### src/rtl/div_pkg.sv
// Shared definitions for the sequential signed divider: default operand width
// and the controller state encoding.
package div_pkg;

    localparam int DIV_WIDTH = 8;

    typedef enum logic [1:0] {
        ST_IDLE = 2'd0,
        ST_CALC = 2'd1,
        ST_FIX  = 2'd2,
        ST_DONE = 2'd3
    } div_state_e;

endpackage

### src/rtl/div_step.sv
// One restoring shift-subtract iteration on unsigned magnitudes: shift the
// next dividend bit into the partial remainder and subtract the divisor if it fits.
module div_step #(
    parameter int WIDTH = 8
) (
    input  logic [WIDTH:0]   i_prem,
    input  logic             i_dbit,
    input  logic [WIDTH-1:0] i_divisor,
    output logic [WIDTH:0]   o_prem,
    output logic             o_qbit
);

    logic [WIDTH+1:0] w_shift;
    logic [WIDTH:0]   w_diff;

    // One extra bit on the shifted value keeps the compare exact for any remainder.
    assign w_shift = {i_prem, i_dbit};
    assign w_diff  = w_shift[WIDTH:0] - {1'b0, i_divisor};
    assign o_qbit  = (w_shift >= {2'b00, i_divisor});
    assign o_prem  = o_qbit ? w_diff : w_shift[WIDTH:0];

endmodule

### src/rtl/seq_divider.sv
// Multi-cycle signed divider: magnitudes are divided by a restoring loop, then
// signs are applied (quotient truncates toward zero, remainder follows dividend).
module seq_divider
    import div_pkg::*;
#(
    parameter int WIDTH = DIV_WIDTH
) (
    input  logic                    clk,
    input  logic                    reset,
    input  logic signed [WIDTH-1:0] in1,
    input  logic signed [WIDTH-1:0] in2,
    input  logic                    inValid,
    input  logic                    en,
    output logic signed [WIDTH-1:0] quot,
    output logic signed [WIDTH-1:0] rem,
    output logic                    outValid,
    output logic                    busy,
    output logic                    divZero
);

    localparam int CW = (WIDTH > 1) ? $clog2(WIDTH) : 1;
    localparam logic [CW-1:0]    CNT_INIT = CW'(WIDTH - 1);
    localparam logic [CW-1:0]    CNT_ONE  = CW'(1);
    localparam logic [WIDTH-1:0] ZERO_W   = '0;
    localparam logic [WIDTH:0]   ZERO_P   = '0;
    localparam logic [WIDTH-1:0] ALL_ONES = '1;

    div_state_e       r_state;
    logic [CW-1:0]    r_cnt;
    logic [WIDTH:0]   r_prem;
    logic [WIDTH-1:0] r_dq;
    logic [WIDTH-1:0] r_dvs;
    logic             r_neg_q;
    logic             r_neg_r;
    logic             r_dz;

    logic [WIDTH-1:0] w_abs1;
    logic [WIDTH-1:0] w_abs2;
    logic [WIDTH:0]   w_prem_nxt;
    logic             w_qbit;

    // Unsigned magnitudes; the most-negative value maps to 2^(WIDTH-1) correctly.
    assign w_abs1 = in1[WIDTH-1] ? (ZERO_W - in1) : in1;
    assign w_abs2 = in2[WIDTH-1] ? (ZERO_W - in2) : in2;

    div_step #(.WIDTH(WIDTH)) u_step (
        .i_prem    (r_prem),
        .i_dbit    (r_dq[WIDTH-1]),
        .i_divisor (r_dvs),
        .o_prem    (w_prem_nxt),
        .o_qbit    (w_qbit)
    );

    // Controller, datapath and registered outputs; en low freezes everything.
    always_ff @(posedge clk or negedge reset) begin
        if (!reset) begin
            r_state  <= ST_IDLE;
            r_cnt    <= '0;
            r_prem   <= '0;
            r_dq     <= '0;
            r_dvs    <= '0;
            r_neg_q  <= 1'b0;
            r_neg_r  <= 1'b0;
            r_dz     <= 1'b0;
            quot     <= '0;
            rem      <= '0;
            outValid <= 1'b0;
            busy     <= 1'b0;
            divZero  <= 1'b0;
        end else if (en) begin
            case (r_state)
                ST_IDLE: begin
                    outValid <= 1'b0;
                    if (inValid) begin
                        r_dq    <= w_abs1;
                        r_dvs   <= w_abs2;
                        r_prem  <= '0;
                        r_neg_q <= in1[WIDTH-1] ^ in2[WIDTH-1];
                        r_neg_r <= in1[WIDTH-1];
                        r_dz    <= (in2 == '0);
                        r_cnt   <= CNT_INIT;
                        busy    <= 1'b1;
                        r_state <= ST_CALC;
                    end
                end
                ST_CALC: begin
                    // r_dq shifts dividend bits out the top and quotient bits in the bottom.
                    r_prem <= w_prem_nxt;
                    r_dq   <= {r_dq[WIDTH-2:0], w_qbit};
                    if (r_cnt == '0) begin
                        r_state <= ST_FIX;
                    end else begin
                        r_cnt <= r_cnt - CNT_ONE;
                    end
                end
                ST_FIX: begin
                    quot    <= r_dz ? ALL_ONES : (r_neg_q ? (ZERO_W - r_dq) : r_dq);
                    rem     <= WIDTH'(r_neg_r ? (ZERO_P - r_prem) : r_prem);
                    divZero <= r_dz;
                    r_state <= ST_DONE;
                end
                ST_DONE: begin
                    outValid <= 1'b1;
                    busy     <= 1'b0;
                    r_state  <= ST_IDLE;
                end
                default: begin
                    outValid <= 1'b0;
                    busy     <= 1'b0;
                    r_state  <= ST_IDLE;
                end
            endcase
        end
    end

endmodule

### config.mk
export PLATFORM = ihp-sg13g2
export DESIGN_NAME = seq_divider
export DESIGN_NICKNAME = d
export VERILOG_FILES = /design/src/rtl/div_pkg.sv /design/src/rtl/div_step.sv /design/src/rtl/seq_divider.sv
export SDC_FILE = /design/constraint.sdc
export NUM_CORES = 1
export LEC_CHECK = 0
export BUFFER_PORTS_ARGS = -buffer_cell sg13g2_buf_2
export CORE_MARGIN = 20
export CORE_UTILIZATION = 33
export DETAILED_ROUTE_END_ITERATION = 10
export GPL_TIMING_DRIVEN = 1
export SYNTH_ARGS = -nofsm -noshare
export SYNTH_HDL_FRONTEND = slang
export SYNTH_SLANG_ARGS = --single-unit
### constraint.sdc
create_clock -name clk -period 1.5 [get_ports clk]
set_clock_uncertainty 0.1 [all_clocks]
set_input_delay 0.075 -clock clk [delete_from_list [all_inputs] [get_ports clk]]
set_output_delay 0.075 -clock clk [all_outputs]
set_load 0.005 [all_outputs]
==> results.py, run 1 <==
metrics = {
    "floorplan": {
        "io_pins": 39,
        "taps": 0,
        "dieArea_sq_mm": 0.02937,
        "die_w_um": 171.4,
        "rows": 34,
        "die_height_um": 171.4,
        "initial_core_util_pct": 33.82,
        "coreArea_sq_mm": 0.01684,
    },
    "final_layout": {
        "post-route-util_pct": 39.71,
        "n_fill_cell": 1061,
        "drive_gt1_share_pct": 14.35,
        "regArea_sq_mm": 0.002553,
        "final_cell_count_no_fill": 474,
        "multi_input_area_sq_mm": 0.002863,
        "antenna_cells": 0,
        "final_nets": 492,
        "area_growth_pct": 17.43,
    },
    "drt": {
        "drc": 0,
        "antenna_left": 0,
        "routed_wl_um": 10550,
        "route.vias.total": 2808,
        "viasPerCell": 5.924,
        "first_iter_violations": 99,
        "wl_per_cell_um": 22.26,
        "firstDrtPassIters": 4,
    },
    "synthesis": {
        "muxShareOfSynthArea_pct": 3.282,
        "ys_ff_latch": 52,
        "synth_ff_type": "dfrbpq_1",
        "ys_warn_count": 1,
        "avgSynthCellArea_sq_um": 15.19,
        "seq_area_frac_synth_pct": 44.73,
        "ys_top_cells_by_area": "dfrbpq_1, o21ai_1, xnor2_1",
        "synth_comb_area_leader": "simple AND/OR/NAND/NOR gates",
        "yosysMostFrequentCell": "dfrbpq_1",
        "synthSimpleGateAreaFrac_pct": 21.28,
        "netlist_area_sq_mm": 0.005695,
        "netlist.area_leader.share_pct": 44.73,
        "synth_compound_area_share_pct": 16.81,
        "synth_common_cells": "dfrbpq_1, o21ai_1, nand2_1, nor2_1, inv_1",
        "synth_nets": 395,
        "yosysUniqueCellTypes": 30,
        "synth_xor_area_share_pct": 8.411,
        "synth_top_area_cell": "dfrbpq_1",
        "syn_inst": 375,
    },
    "placement": {
        "gp_congestion": 0.4914,
        "port_buffers": 38,
        "dp_hpwl_um": 8233,
        "dp_cells": 441,
    },
    "timing": {
        "slew_headroom_pct": 84.45,
        "worst_pin_slew_ps": 389.9,
        "drv_fanout": 0,
        "hold_violations": 0,
        "maxSlewViolCount": 0,
        "fmax_mhz": 697.8,
        "finalSetupViolCount": 0,
        "fin_crit_ps": 1433,
        "fin_crit_sh_pct": 95.54,
    },
    "power_and_ir_drop": {
        "cellLeakagePower_nw": 668.7,
        "power_density_mw_per_mm2": 882.1,
        "power_w": 0.005900,
        "max-vdd-ir-drop_mv": 15.18,
    },
    "critical_path": {
        "end_kind": "flip-flop",
        "crit_family": "buffers and inverters",
        "worstPathRequired_ps": 1520,
        "path_cells": "buf_1 -> nor2_1 -> a22oi_1 -> nand3_1 -> buf_4 -> buf_1 -> xnor2_1 -> nand3b_1 -> mux2_2 -> nand3_1",
        "cp.arrival_ps": 1460,
        "critPathKind": "reg2reg",
        "crit_slowest_cell": "dfrbpq_1",
        "rrSetupSlack_ps": 70,
        "max_stage_delay_ps": 270,
        "start_kind": "flip-flop",
        "path_max_fanout": 8,
        "path_buf_inv": 3,
    },
    "cts": {
        "cts_max_level": 3,
        "cts_sinks": 52,
        "root_buffer": "buf_4",
        "cts_buffers": 9,
        "cts.path.max_buffers": 2,
        "clkTransAtPathRegs_ps": 50,
        "cts_tree": "built",
        "clk_latency_ps": 240,
    },
    "global_route": {
        "grt_pass1_wl_um": 16870,
        "first_global_vias": 2838,
        "grt_max_degree": 9,
        "grt_usage_pct": 5.023,
        "antenna_found_initial": 0,
        "grt_remaining_overflow": 0,
    },
    "flow_run": {
        "maxCapViolCount": 0,
    },
    "min_path": {
        "hp-class": "in2reg",
    },
    "outcome": {
        "status": "finished clean",
    },
}
routing by layer:
metal | vias to the layer above | GRT usage, % | wire length [um]
Metal1 | 1523 | - | -
Metal3 | 27 | 8.049 | 4762
Metal2 | 1258 | 12.56 | 5664
Metal5 | - | 0 | 0
Metal4 | 0 | 0 | 122
metrics by stage:
step	setup slack, ps	TNS (ps)	hold WS (ps)	cell area (sq um)
6_report	66.89	0	18.92	6688
5_1_grt	-11.79	-33.23	9.365	6688
4_1_cts	24.29	0	7.187	6590
3_5_place_dp	35.13	0	177.0	6225
3_3_place_gp	85.08	0	174.4	6225
2_1_floorplan	163.9	0	72.01	5695
worst min-delay path: cells and delay by family:
family / cells / cell delay [ps]
AO/OA/AOI/OAI: 2 / 140
buffers and inverters: 1 / 70
AND/OR/NAND/NOR: 1 / 40
power by group:
group	internal [W]	total [W]	switching [W]
Combinational	0.00118	0.00237	0.00119
Clock	0.000230	0.000540	0.000309
Sequential	0.00265	0.00299	0.000343
repair_timing:
item / CTS / global route
setup endpoints to repair: 0 / 11
hold buffers: 13 / 0
resized for setup: 0 / 9
setup buffers: 0 / 7
endpoints found under the hold margin: 15 / 0
path summary, 6_finish.rpt:
check                                 startpoint                      to  cells past startpoint
setup / recovery           r_prem[0]$_DFFE_PN0P_   r_prem[3]$_DFFE_PN0P_                     10
hold / removal                            in1[6]     r_dq[7]$_DFFE_PN0P_                      4
setup reg to reg           r_prem[0]$_DFFE_PN0P_   r_prem[3]$_DFFE_PN0P_                     10
hold reg to reg               rem[5]$_DFFE_PN0P_      rem[5]$_DFFE_PN0P_                      2
max in group asynchronous                  reset  r_state[0]$_DFFE_PN0P_                      3
min in group asynchronous                  reset        r_dz$_DFFE_PN0P_                      2
state kept, by name (all words and copies together) (netlist names):
register	flops
busy	1
divZero	1
outValid	1
quot	8
r_cnt	3
r_dq	8
r_dvs	8
r_dz	1
r_neg_q	1
r_neg_r	1
r_prem	9
r_state	2
rem	8
area by class of cell:
class / instances / area share (%)
inverter: 30 / 2.523
sequential: 52 / 38.17
clock inverter: 4 / 0.3256
timing repair buffer: 100 / 14.22
clock buffer: 9 / 1.953
multi-input combinational: 279 / 42.81
kinds of logic after synthesis:
group,after synthesis
xor gates and xnor gates,33
buffers and inverters,44
and+or+nand+nor,143
muxes,10
AOI/OAI and AO/OA,93
DFF,52
cells in the final DEF, fill, tap and decap left out, types with 3 or more instances in the layout:
cell           Yosys  final
mux2_1             7      7
dlygate4sd3_1      0     13
a21oi_1           16     15
nand2_1           42     42
a22oi_1           15     15
inv_2              1      3
a221oi_1          10     10
buf_1              9     42
dfrbpq_2           0      3
nor3_1            11     11
buf_2              0     42
dfrbpq_1          52     49
inv_1             29     31
nor2_1            30     30
nand3_1            9      9
xor2_1             8      8
o21ai_1           43     43
xnor2_1           25     25
nand2b_1          15     15
nand4_1            8      8
mux2_2             3      3
buf_4              4     11
nor2b_1           16     16
a21o_1             9      9
Power figures use the tool's default switching activity.
==> run 2: changes to the inputs <==
--- a/config.mk
+++ b/config.mk
@@ -10,6 +10,7 @@
 export CORE_UTILIZATION = 33
 export DETAILED_ROUTE_END_ITERATION = 10
 export GPL_TIMING_DRIVEN = 1
+export MAX_ROUTING_LAYER = Metal4
 export SYNTH_ARGS = -nofsm -noshare
 export SYNTH_HDL_FRONTEND = slang
 export SYNTH_SLANG_ARGS = --single-unit
==> constraint.sdc (replaced) <==
create_clock -name clk -period 1.5 [get_ports clk]
set_clock_uncertainty 0.1 [all_clocks]
set_input_delay 0.45 -clock clk [delete_from_list [all_inputs] [get_ports clk]]
set_output_delay 0.45 -clock clk [all_outputs]
set_load 0.005 [all_outputs]
==> run 2 against run 1 <==
Compared with the run above: sequential power barely moved; clock-buffer cell count did not move; utilization rose by 0.25 points; sequential cell count did not move; register-to-register slack got worse by 20 ps; non-clock buffer count rose by 15; largest cell class unchanged.
==> results.py, run 2 (synthesis gave the netlist of run 1 again) <==
metrics = {
    "outcome": {
        "status": "finished clean",
    },
    "floorplan": {
        "die_height_um": 171.4,
        "io_pins": 39,
        "dieArea_sq_mm": 0.02937,
        "coreArea_sq_mm": 0.01684,
        "taps": 0,
        "rows": 34,
        "initial_core_util_pct": 33.82,
        "die_w_um": 171.4,
    },
    "critical_path": {
        "rrSetupSlack_ps": 50,
        "worstPathRequired_ps": 1520,
        "crit_slowest_cell": "dfrbpq_2",
        "max_stage_delay_ps": 210,
        "path_buf_inv": 1,
        "r2r_start": "r_dq[7]$_DFFE_PN0P_",
        "ff2ff_path_depth": 8,
        "crit_family": "compound AO/OA/AOI/OAI gates",
        "reg2reg_to": "r_prem[1]$_DFFE_PN0P_",
        "start_kind": "flip-flop",
        "critPathKind": "reg2reg",
        "path_max_fanout": 5,
        "cp.arrival_ps": 1470,
        "path_cells": "nand2b_1 -> a221oi_1 -> o21ai_1 -> a22oi_1 -> o21ai_1 -> buf_2 -> mux2_1 -> nand2b_1",
        "end_kind": "flip-flop",
    },
    "timing": {
        "finalSetupViolCount": 0,
        "slew_headroom_pct": 83.64,
        "fin_hold_ws_ps": 185.4,
        "worst_pin_slew_ps": 410.2,
        "hold_violations": 0,
        "finalSetupTns_ps": 0,
        "rsz0062_at_grt": "yes",
        "fin_crit_sh_pct": 96.83,
        "maxSlewViolCount": 0,
        "drv_fanout": 0,
        "fmax_mhz": 688.5,
        "fin_crit_ps": 1452,
        "finalWorstSetupSlack_ps": 47.50,
    },
    "cts": {
        "cts.path.max_buffers": 2,
        "cts_sinks": 52,
        "root_buffer": "buf_4",
        "cts_buffers": 9,
        "clk_latency_ps": 240,
        "clkTransAtPathRegs_ps": 50,
        "postCtsHoldBufs": 0,
        "cts_tree": "built",
        "cts_max_level": 3,
    },
    "power_and_ir_drop": {
        "p_sw_w": 0.001858,
        "sequentialPowerShare_pct": 50.4,
        "pwr-share-clk_pct": 8.8,
        "max-vdd-ir-drop_mv": 11.63,
        "swShare_pct": 31.22,
        "p_int_w": 0.004092,
        "pwr-share-comb_pct": 40.7,
        "power_density_mw_per_mm2": 884.2,
        "cellLeakagePower_nw": 664.8,
    },
    "flow_run": {
        "maxCapViolCount": 0,
    },
    "placement": {
        "dp_slack_ps": -83.02,
        "gp_congestion": 0.6088,
        "port_buffers": 38,
        "dp_hpwl_um": 8313,
        "dpl-instance-area_sq_mm": 0.006476,
    },
    "drt": {
        "route.vias.total": 2851,
        "viasPerCell": 5.830,
        "antenna_left": 0,
        "firstDrtPassIters": 4,
        "drc": 0,
        "first_iter_violations": 180,
        "routed_wl_um": 10540,
        "wl_per_cell_um": 21.56,
    },
    "final_layout": {
        "final_common_cell": "buf_1",
        "multi_input_area_sq_mm": 0.002841,
        "regArea_sq_mm": 0.002560,
        "final_nets": 507,
        "largest_reg_flops": 9,
        "final_cell_mix": "buf_1, dfrbpq_1, buf_2, o21ai_1, nand2_1",
        "drive_gt1_share_pct": 15.54,
        "antenna_cells": 0,
        "postLayoutCellArea_sq_mm": 0.006730,
        "area_growth_pct": 18.16,
        "regMostFlops": "r_prem",
        "n_fill_cell": 1065,
    },
    "min_path": {
        "hp-class": "reg2reg",
        "worst_hold_path.endpoint": "rem[2]$_DFFE_PN0P_",
        "min_from": "rem[2]$_DFFE_PN0P_",
        "min_path_cells": 2,
    },
    "global_route": {
        "grt_pass1_wl_um": 16980,
        "grt_usage_pct": 6.968,
        "grt_remaining_overflow": 0,
        "antenna_found_initial": 0,
        "first_global_vias": 2855,
        "grt_max_degree": 9,
    },
}
[run 2: changes by cell type in the layout (fill, tap and decap cells not counted), moves of 2 or more]
cell	before	now
buf_4	11	13
nor4_1	0	2
buf_8	1	4
buf_1	42	63
dlygate4sd3_1	13	0
dfrbpq_2	3	7
buf_2	42	44
dfrbpq_1	49	45
nor4_2	2	0
[run 2: power by group through the flow]
| stage | sequential (W) | clock, W | combinational (W) |
|---|---|---|---|
| after detailed placement | 0.00301 | 0 | 0.00233 |
| after global routing | 0.00306 | 0.000594 | 0.00270 |
| after CTS | 0.00299 | 0.000547 | 0.00234 |
| after floorplan | 0.00293 | 0 | 0.00166 |
| final | 0.00300 | 0.000526 | 0.00242 |
| after global placement | 0.00300 | 0 | 0.00228 |
[run 2: worst max-delay path by stage]
| stage | startpoint | endpoint | slack, ps | cells after the start |
|---|---|---|---|---|
| floorplan | in1[1] | r_dq[6]$_DFFE_PN0P_ | 30 | 7 |
| global placement | in1[1] | r_dq[6]$_DFFE_PN0P_ | -60 | 8 |
| detailed placement | in1[1] | r_dq[6]$_DFFE_PN0P_ | -80 | 8 |
| CTS | r_prem[0]$_DFFE_PN0P_ | r_prem[4]$_DFFE_PN0P_ | 10 | 7 |
| global route | r_dq[7]$_DFFE_PN0P_ | r_prem[1]$_DFFE_PN0P_ | -10 | 8 |
| finish | r_dq[7]$_DFFE_PN0P_ | r_prem[1]$_DFFE_PN0P_ | 50 | 8 |
[run 2: worst register-to-register path, stage delays in order, from the launching register on]
cell      delay, ps
dfrbpq_2        210
nand2b_1         80
a221oi_1         90
o21ai_1         160
a22oi_1         120
o21ai_1         150
buf_2           160
mux2_1          170
nand2b_1         90
[run 2: timing repair]
item,CTS,global route
setup buffers,0,11
gates resized for setup,1,9
pin swaps,0,11
setup endpoints to repair,1,8
[run 2: cell type report]
cell class	count	share of cell area, %
clock buffers	9	1.941
multi-input cells	279	42.22
flip-flops and latches	52	38.04
inverters	30	2.480
repair buffers	115	14.99
clock inverters	4	0.3235
[run 2: metrics by stage]
stage | power [W] | instances | util [%]
after floorplan | 0.004587 | 375 | -
after global placement | 0.005280 | 465 | 38.45
after detailed placement | 0.005340 | 465 | 38.45
after CTS | 0.005881 | 478 | 39.37
after global routing | 0.006357 | 489 | 39.96
final | 0.005950 | 489 | 39.96
[run 2: metal layers]
| layer | wire length (um) | track usage [%] | vias to the layer above |
|---|---|---|---|
| Metal1 | - | - | 1554 |
| Metal2 | 5461 | 12.35 | 1239 |
| Metal3 | 4814 | 8.158 | 58 |
| Metal4 | 265 | 0.03147 | 0 |
| Metal5 | 0 | - | - |
==> run 3: changes to the inputs <==
--- a/config.mk
+++ b/config.mk
@@ -13,4 +13,5 @@
 export MAX_ROUTING_LAYER = Metal4
 export SYNTH_ARGS = -nofsm -noshare
 export SYNTH_HDL_FRONTEND = slang
+export SYNTH_HIERARCHICAL = 1
 export SYNTH_SLANG_ARGS = --single-unit
==> run 3 against run 2 <==
Compared with the run above: the flow now finishes with violations (setup timing); largest power group unchanged; via count decreased by 2.4%; critical endpoint is now r_prem[7]$_DFFE_PN0P_; non-clock buffer count decreased by 26; cell count decreased by 5.7%.
==> results.py, run 3 <==
metrics = {
    "placement": {
        "dp_cells": 443,
        "gp_congestion": 0.6112,
        "dp_slack_ps": 21.90,
        "dp_hpwl_um": 8194,
        "port_buffers": 38,
    },
    "drt": {
        "route.vias.total": 2784,
        "wl_per_cell_um": 22.38,
        "viasPerCell": 6.039,
        "firstDrtPassIters": 4,
        "first_iter_violations": 131,
        "routed_wl_um": 10320,
        "antenna_left": 0,
        "drc": 0,
    },
    "final_layout": {
        "final_nets": 479,
        "n_fill_cell": 1085,
        "antenna_cells": 0,
        "final_cell_mix": "dfrbpq_1, buf_2, o21ai_1, nand2_1, inv_1",
        "drive_gt1_share_pct": 16.05,
        "final_common_cell": "dfrbpq_1",
        "area_growth_pct": 13.60,
        "final_cell_count_no_fill": 461,
        "largest_reg_flops": 9,
        "regMostFlops": "r_prem",
    },
    "synthesis": {
        "synth_top_area_cell": "dfrbpq_1",
        "yosysMostFrequentCell": "dfrbpq_1",
        "netlist_area_sq_mm": 0.005735,
        "avgSynthCellArea_sq_um": 15.38,
        "ys_top_cells_by_area": "dfrbpq_1, o21ai_1, nand2_1",
        "yosysUniqueCellTypes": 34,
        "synth_ff_type": "dfrbpq_1",
        "netlist.area_leader.share_pct": 44.42,
        "seq_area_frac_synth_pct": 44.42,
        "synth_common_cells": "dfrbpq_1, o21ai_1, nand2_1, inv_1, a22oi_1",
        "syn_inst": 373,
        "synth_nets": 393,
        "ys_ff_latch": 52,
        "ys_warn_count": 4,
    },
    "cts": {
        "cts.path.max_buffers": 2,
        "cts_sinks": 52,
        "clkTransAtPathRegs_ps": 50,
        "postCtsHoldBufs": 0,
        "cts_buffers": 9,
        "root_buffer": "buf_4",
        "cts_tree": "built",
        "cts_max_level": 3,
        "clk_latency_ps": 240,
    },
    "floorplan": {
        "io_pins": 39,
        "coreArea_sq_mm": 0.01690,
        "rows": 34,
        "die_height_um": 171.8,
        "initial_core_util_pct": 33.93,
        "taps": 0,
        "die_w_um": 171.8,
        "dieArea_sq_mm": 0.02953,
    },
    "critical_path": {
        "worstPathRequired_ps": 1520,
        "path_max_fanout": 4,
        "cp.arrival_ps": 1540,
        "critPathKind": "reg2reg",
        "r2r_start": "r_dq[7]$_DFFE_PN0P_",
        "crit_slowest_cell": "a21o_1",
        "start_kind": "flip-flop",
        "max_stage_delay_ps": 210,
        "path_cells": "nand2b_2 -> buf_1 -> a221oi_1 -> a21o_1 -> nor4_1 -> nor3_1 -> a21oi_1 -> xnor2_1 -> a22oi_1 -> inv_1",
        "startpoint": "r_dq[7]$_DFFE_PN0P_",
        "end_kind": "flip-flop",
    },
    "global_route": {
        "grt_max_degree": 9,
        "first_global_vias": 2834,
        "antenna_found_initial": 0,
        "grt_remaining_overflow": 0,
        "grt_usage_pct": 6.764,
        "grt_pass1_wl_um": 16480,
    },
    "timing": {
        "drv_fanout": 0,
        "fmax_mhz": 659.5,
        "rsz0062_at_grt": "yes",
        "slew_headroom_pct": 89.64,
        "worst_pin_slew_ps": 259.7,
        "fin_crit_sh_pct": 101.1,
        "fin_hold_ws_ps": 184.0,
        "fin_crit_ps": 1516,
        "maxSlewViolCount": 0,
        "finalWorstSetupSlack_ps": -16.31,
        "hold_violations": 0,
        "finalSetupViolCount": 2,
    },
    "power_and_ir_drop": {
        "sequentialPowerShare_pct": 50.5,
        "power_density_mw_per_mm2": 905.4,
        "swShare_pct": 31.84,
        "max-vdd-ir-drop_mv": 22.30,
        "pwr-share-comb_pct": 40.5,
        "p_sw_w": 0.001878,
        "cellLeakagePower_nw": 677.4,
        "pwr-share-clk_pct": 9.1,
        "p_int_w": 0.004020,
    },
    "min_path": {
        "hp-class": "reg2reg",
        "min_from": "rem[1]$_DFFE_PN0P_",
    },
    "outcome": {
        "status": "complete, but fails checks",
        "violations": "setup timing",
    },
    "flow_run": {
        "maxCapViolCount": 0,
    },
}
run 3: worst max-delay path, delay by kind of cell, from the launching register on:
kind | cells | cell delay, ps
buffers and inverters | 2 | 130
XOR/XNOR | 1 | 110
flip-flops | 1 | 180
AO/OA/AOI/OAI | 4 | 580
AND/OR/NAND/NOR | 3 | 310
run 3: worst paths after layout:
| path | to | slack (ps) | depth (start not counted) |
|---|---|---|---|
| setup / recovery | r_prem[7]$_DFFE_PN0P_ | -20 | 10 |
| hold / removal | rem[1]$_DFFE_PN0P_ | 180 | 2 |
| setup reg to reg | r_prem[7]$_DFFE_PN0P_ | -20 | 10 |
| hold reg to reg | rem[1]$_DFFE_PN0P_ | 180 | 2 |
| max in group asynchronous | r_prem[8]$_DFFE_PN0P_ | 580 | 3 |
| min in group asynchronous | r_state[1]$_DFFE_PN0P_ | 330 | 1 |
run 3: metal layers:
layer   track usage (%)  part of all wire [%]  routed length, um  vias to the layer above
Metal1                -                     -                  -                     1506
Metal2            11.21                    48               4938                     1214
Metal3            8.545                    49               5104                       64
Metal4                0                   2.7                275                        0
Metal5                -                     0                  0                        -
run 3: timing repair:
action / CTS / global route
setup buffers: 0 / 5
gates resized for setup: 0 / 2
endpoints found under the hold margin: 0 / 0
endpoints found under the setup margin: 0 / 10
run 3: power by group through the flow:
stage	sequential [W]	clock (W)	combinational, W
finish	0.00298	0.000535	0.00239
global route	0.00304	0.000607	0.00267
CTS	0.00299	0.000558	0.00237
detailed placement	0.00302	0	0.00235
global placement	0.00300	0	0.00232
floorplan	0.00298	0	0.00169
run 3: final cells by class:
| class | instances | area [sq um] | area share (%) |
|---|---|---|---|
| repair buffers | 89 | 783.8 | 12.03 |
| multi-input cells | 270 | 2823 | 43.33 |
| flip-flops and latches | 52 | 2547 | 39.10 |
| clock inverters | 4 | 21.77 | 0.3342 |
| clock buffers | 9 | 130.6 | 2.005 |
| inverters | 37 | 208.7 | 3.202 |
run 3: cells by family (layout without fill, tap and decap cells):
logic type                count (synthesis)  count (layout)  synth area share, %
AOI/OAI and AO/OA                       102             102                18.18
xor gates and xnor gates                 35              35                8.859
buffers and inverters                    51             139                6.518
DFF                                      52              52                44.42
muxes                                     6               6                1.898
and+or+nand+nor                         127             127                20.12
run 3: metrics by stage:
stage	cell area, sq um	TNS (ps)	total power, W	util (%)
floorplan	5735	0	0.004665	-
global route	6516	-686.8	0.006315	38.55
detailed placement	6318	0	0.005371	37.38
finish	6516	-30.74	0.005899	38.55
global placement	6318	0	0.005318	37.38
CTS	6470	0	0.005916	38.28
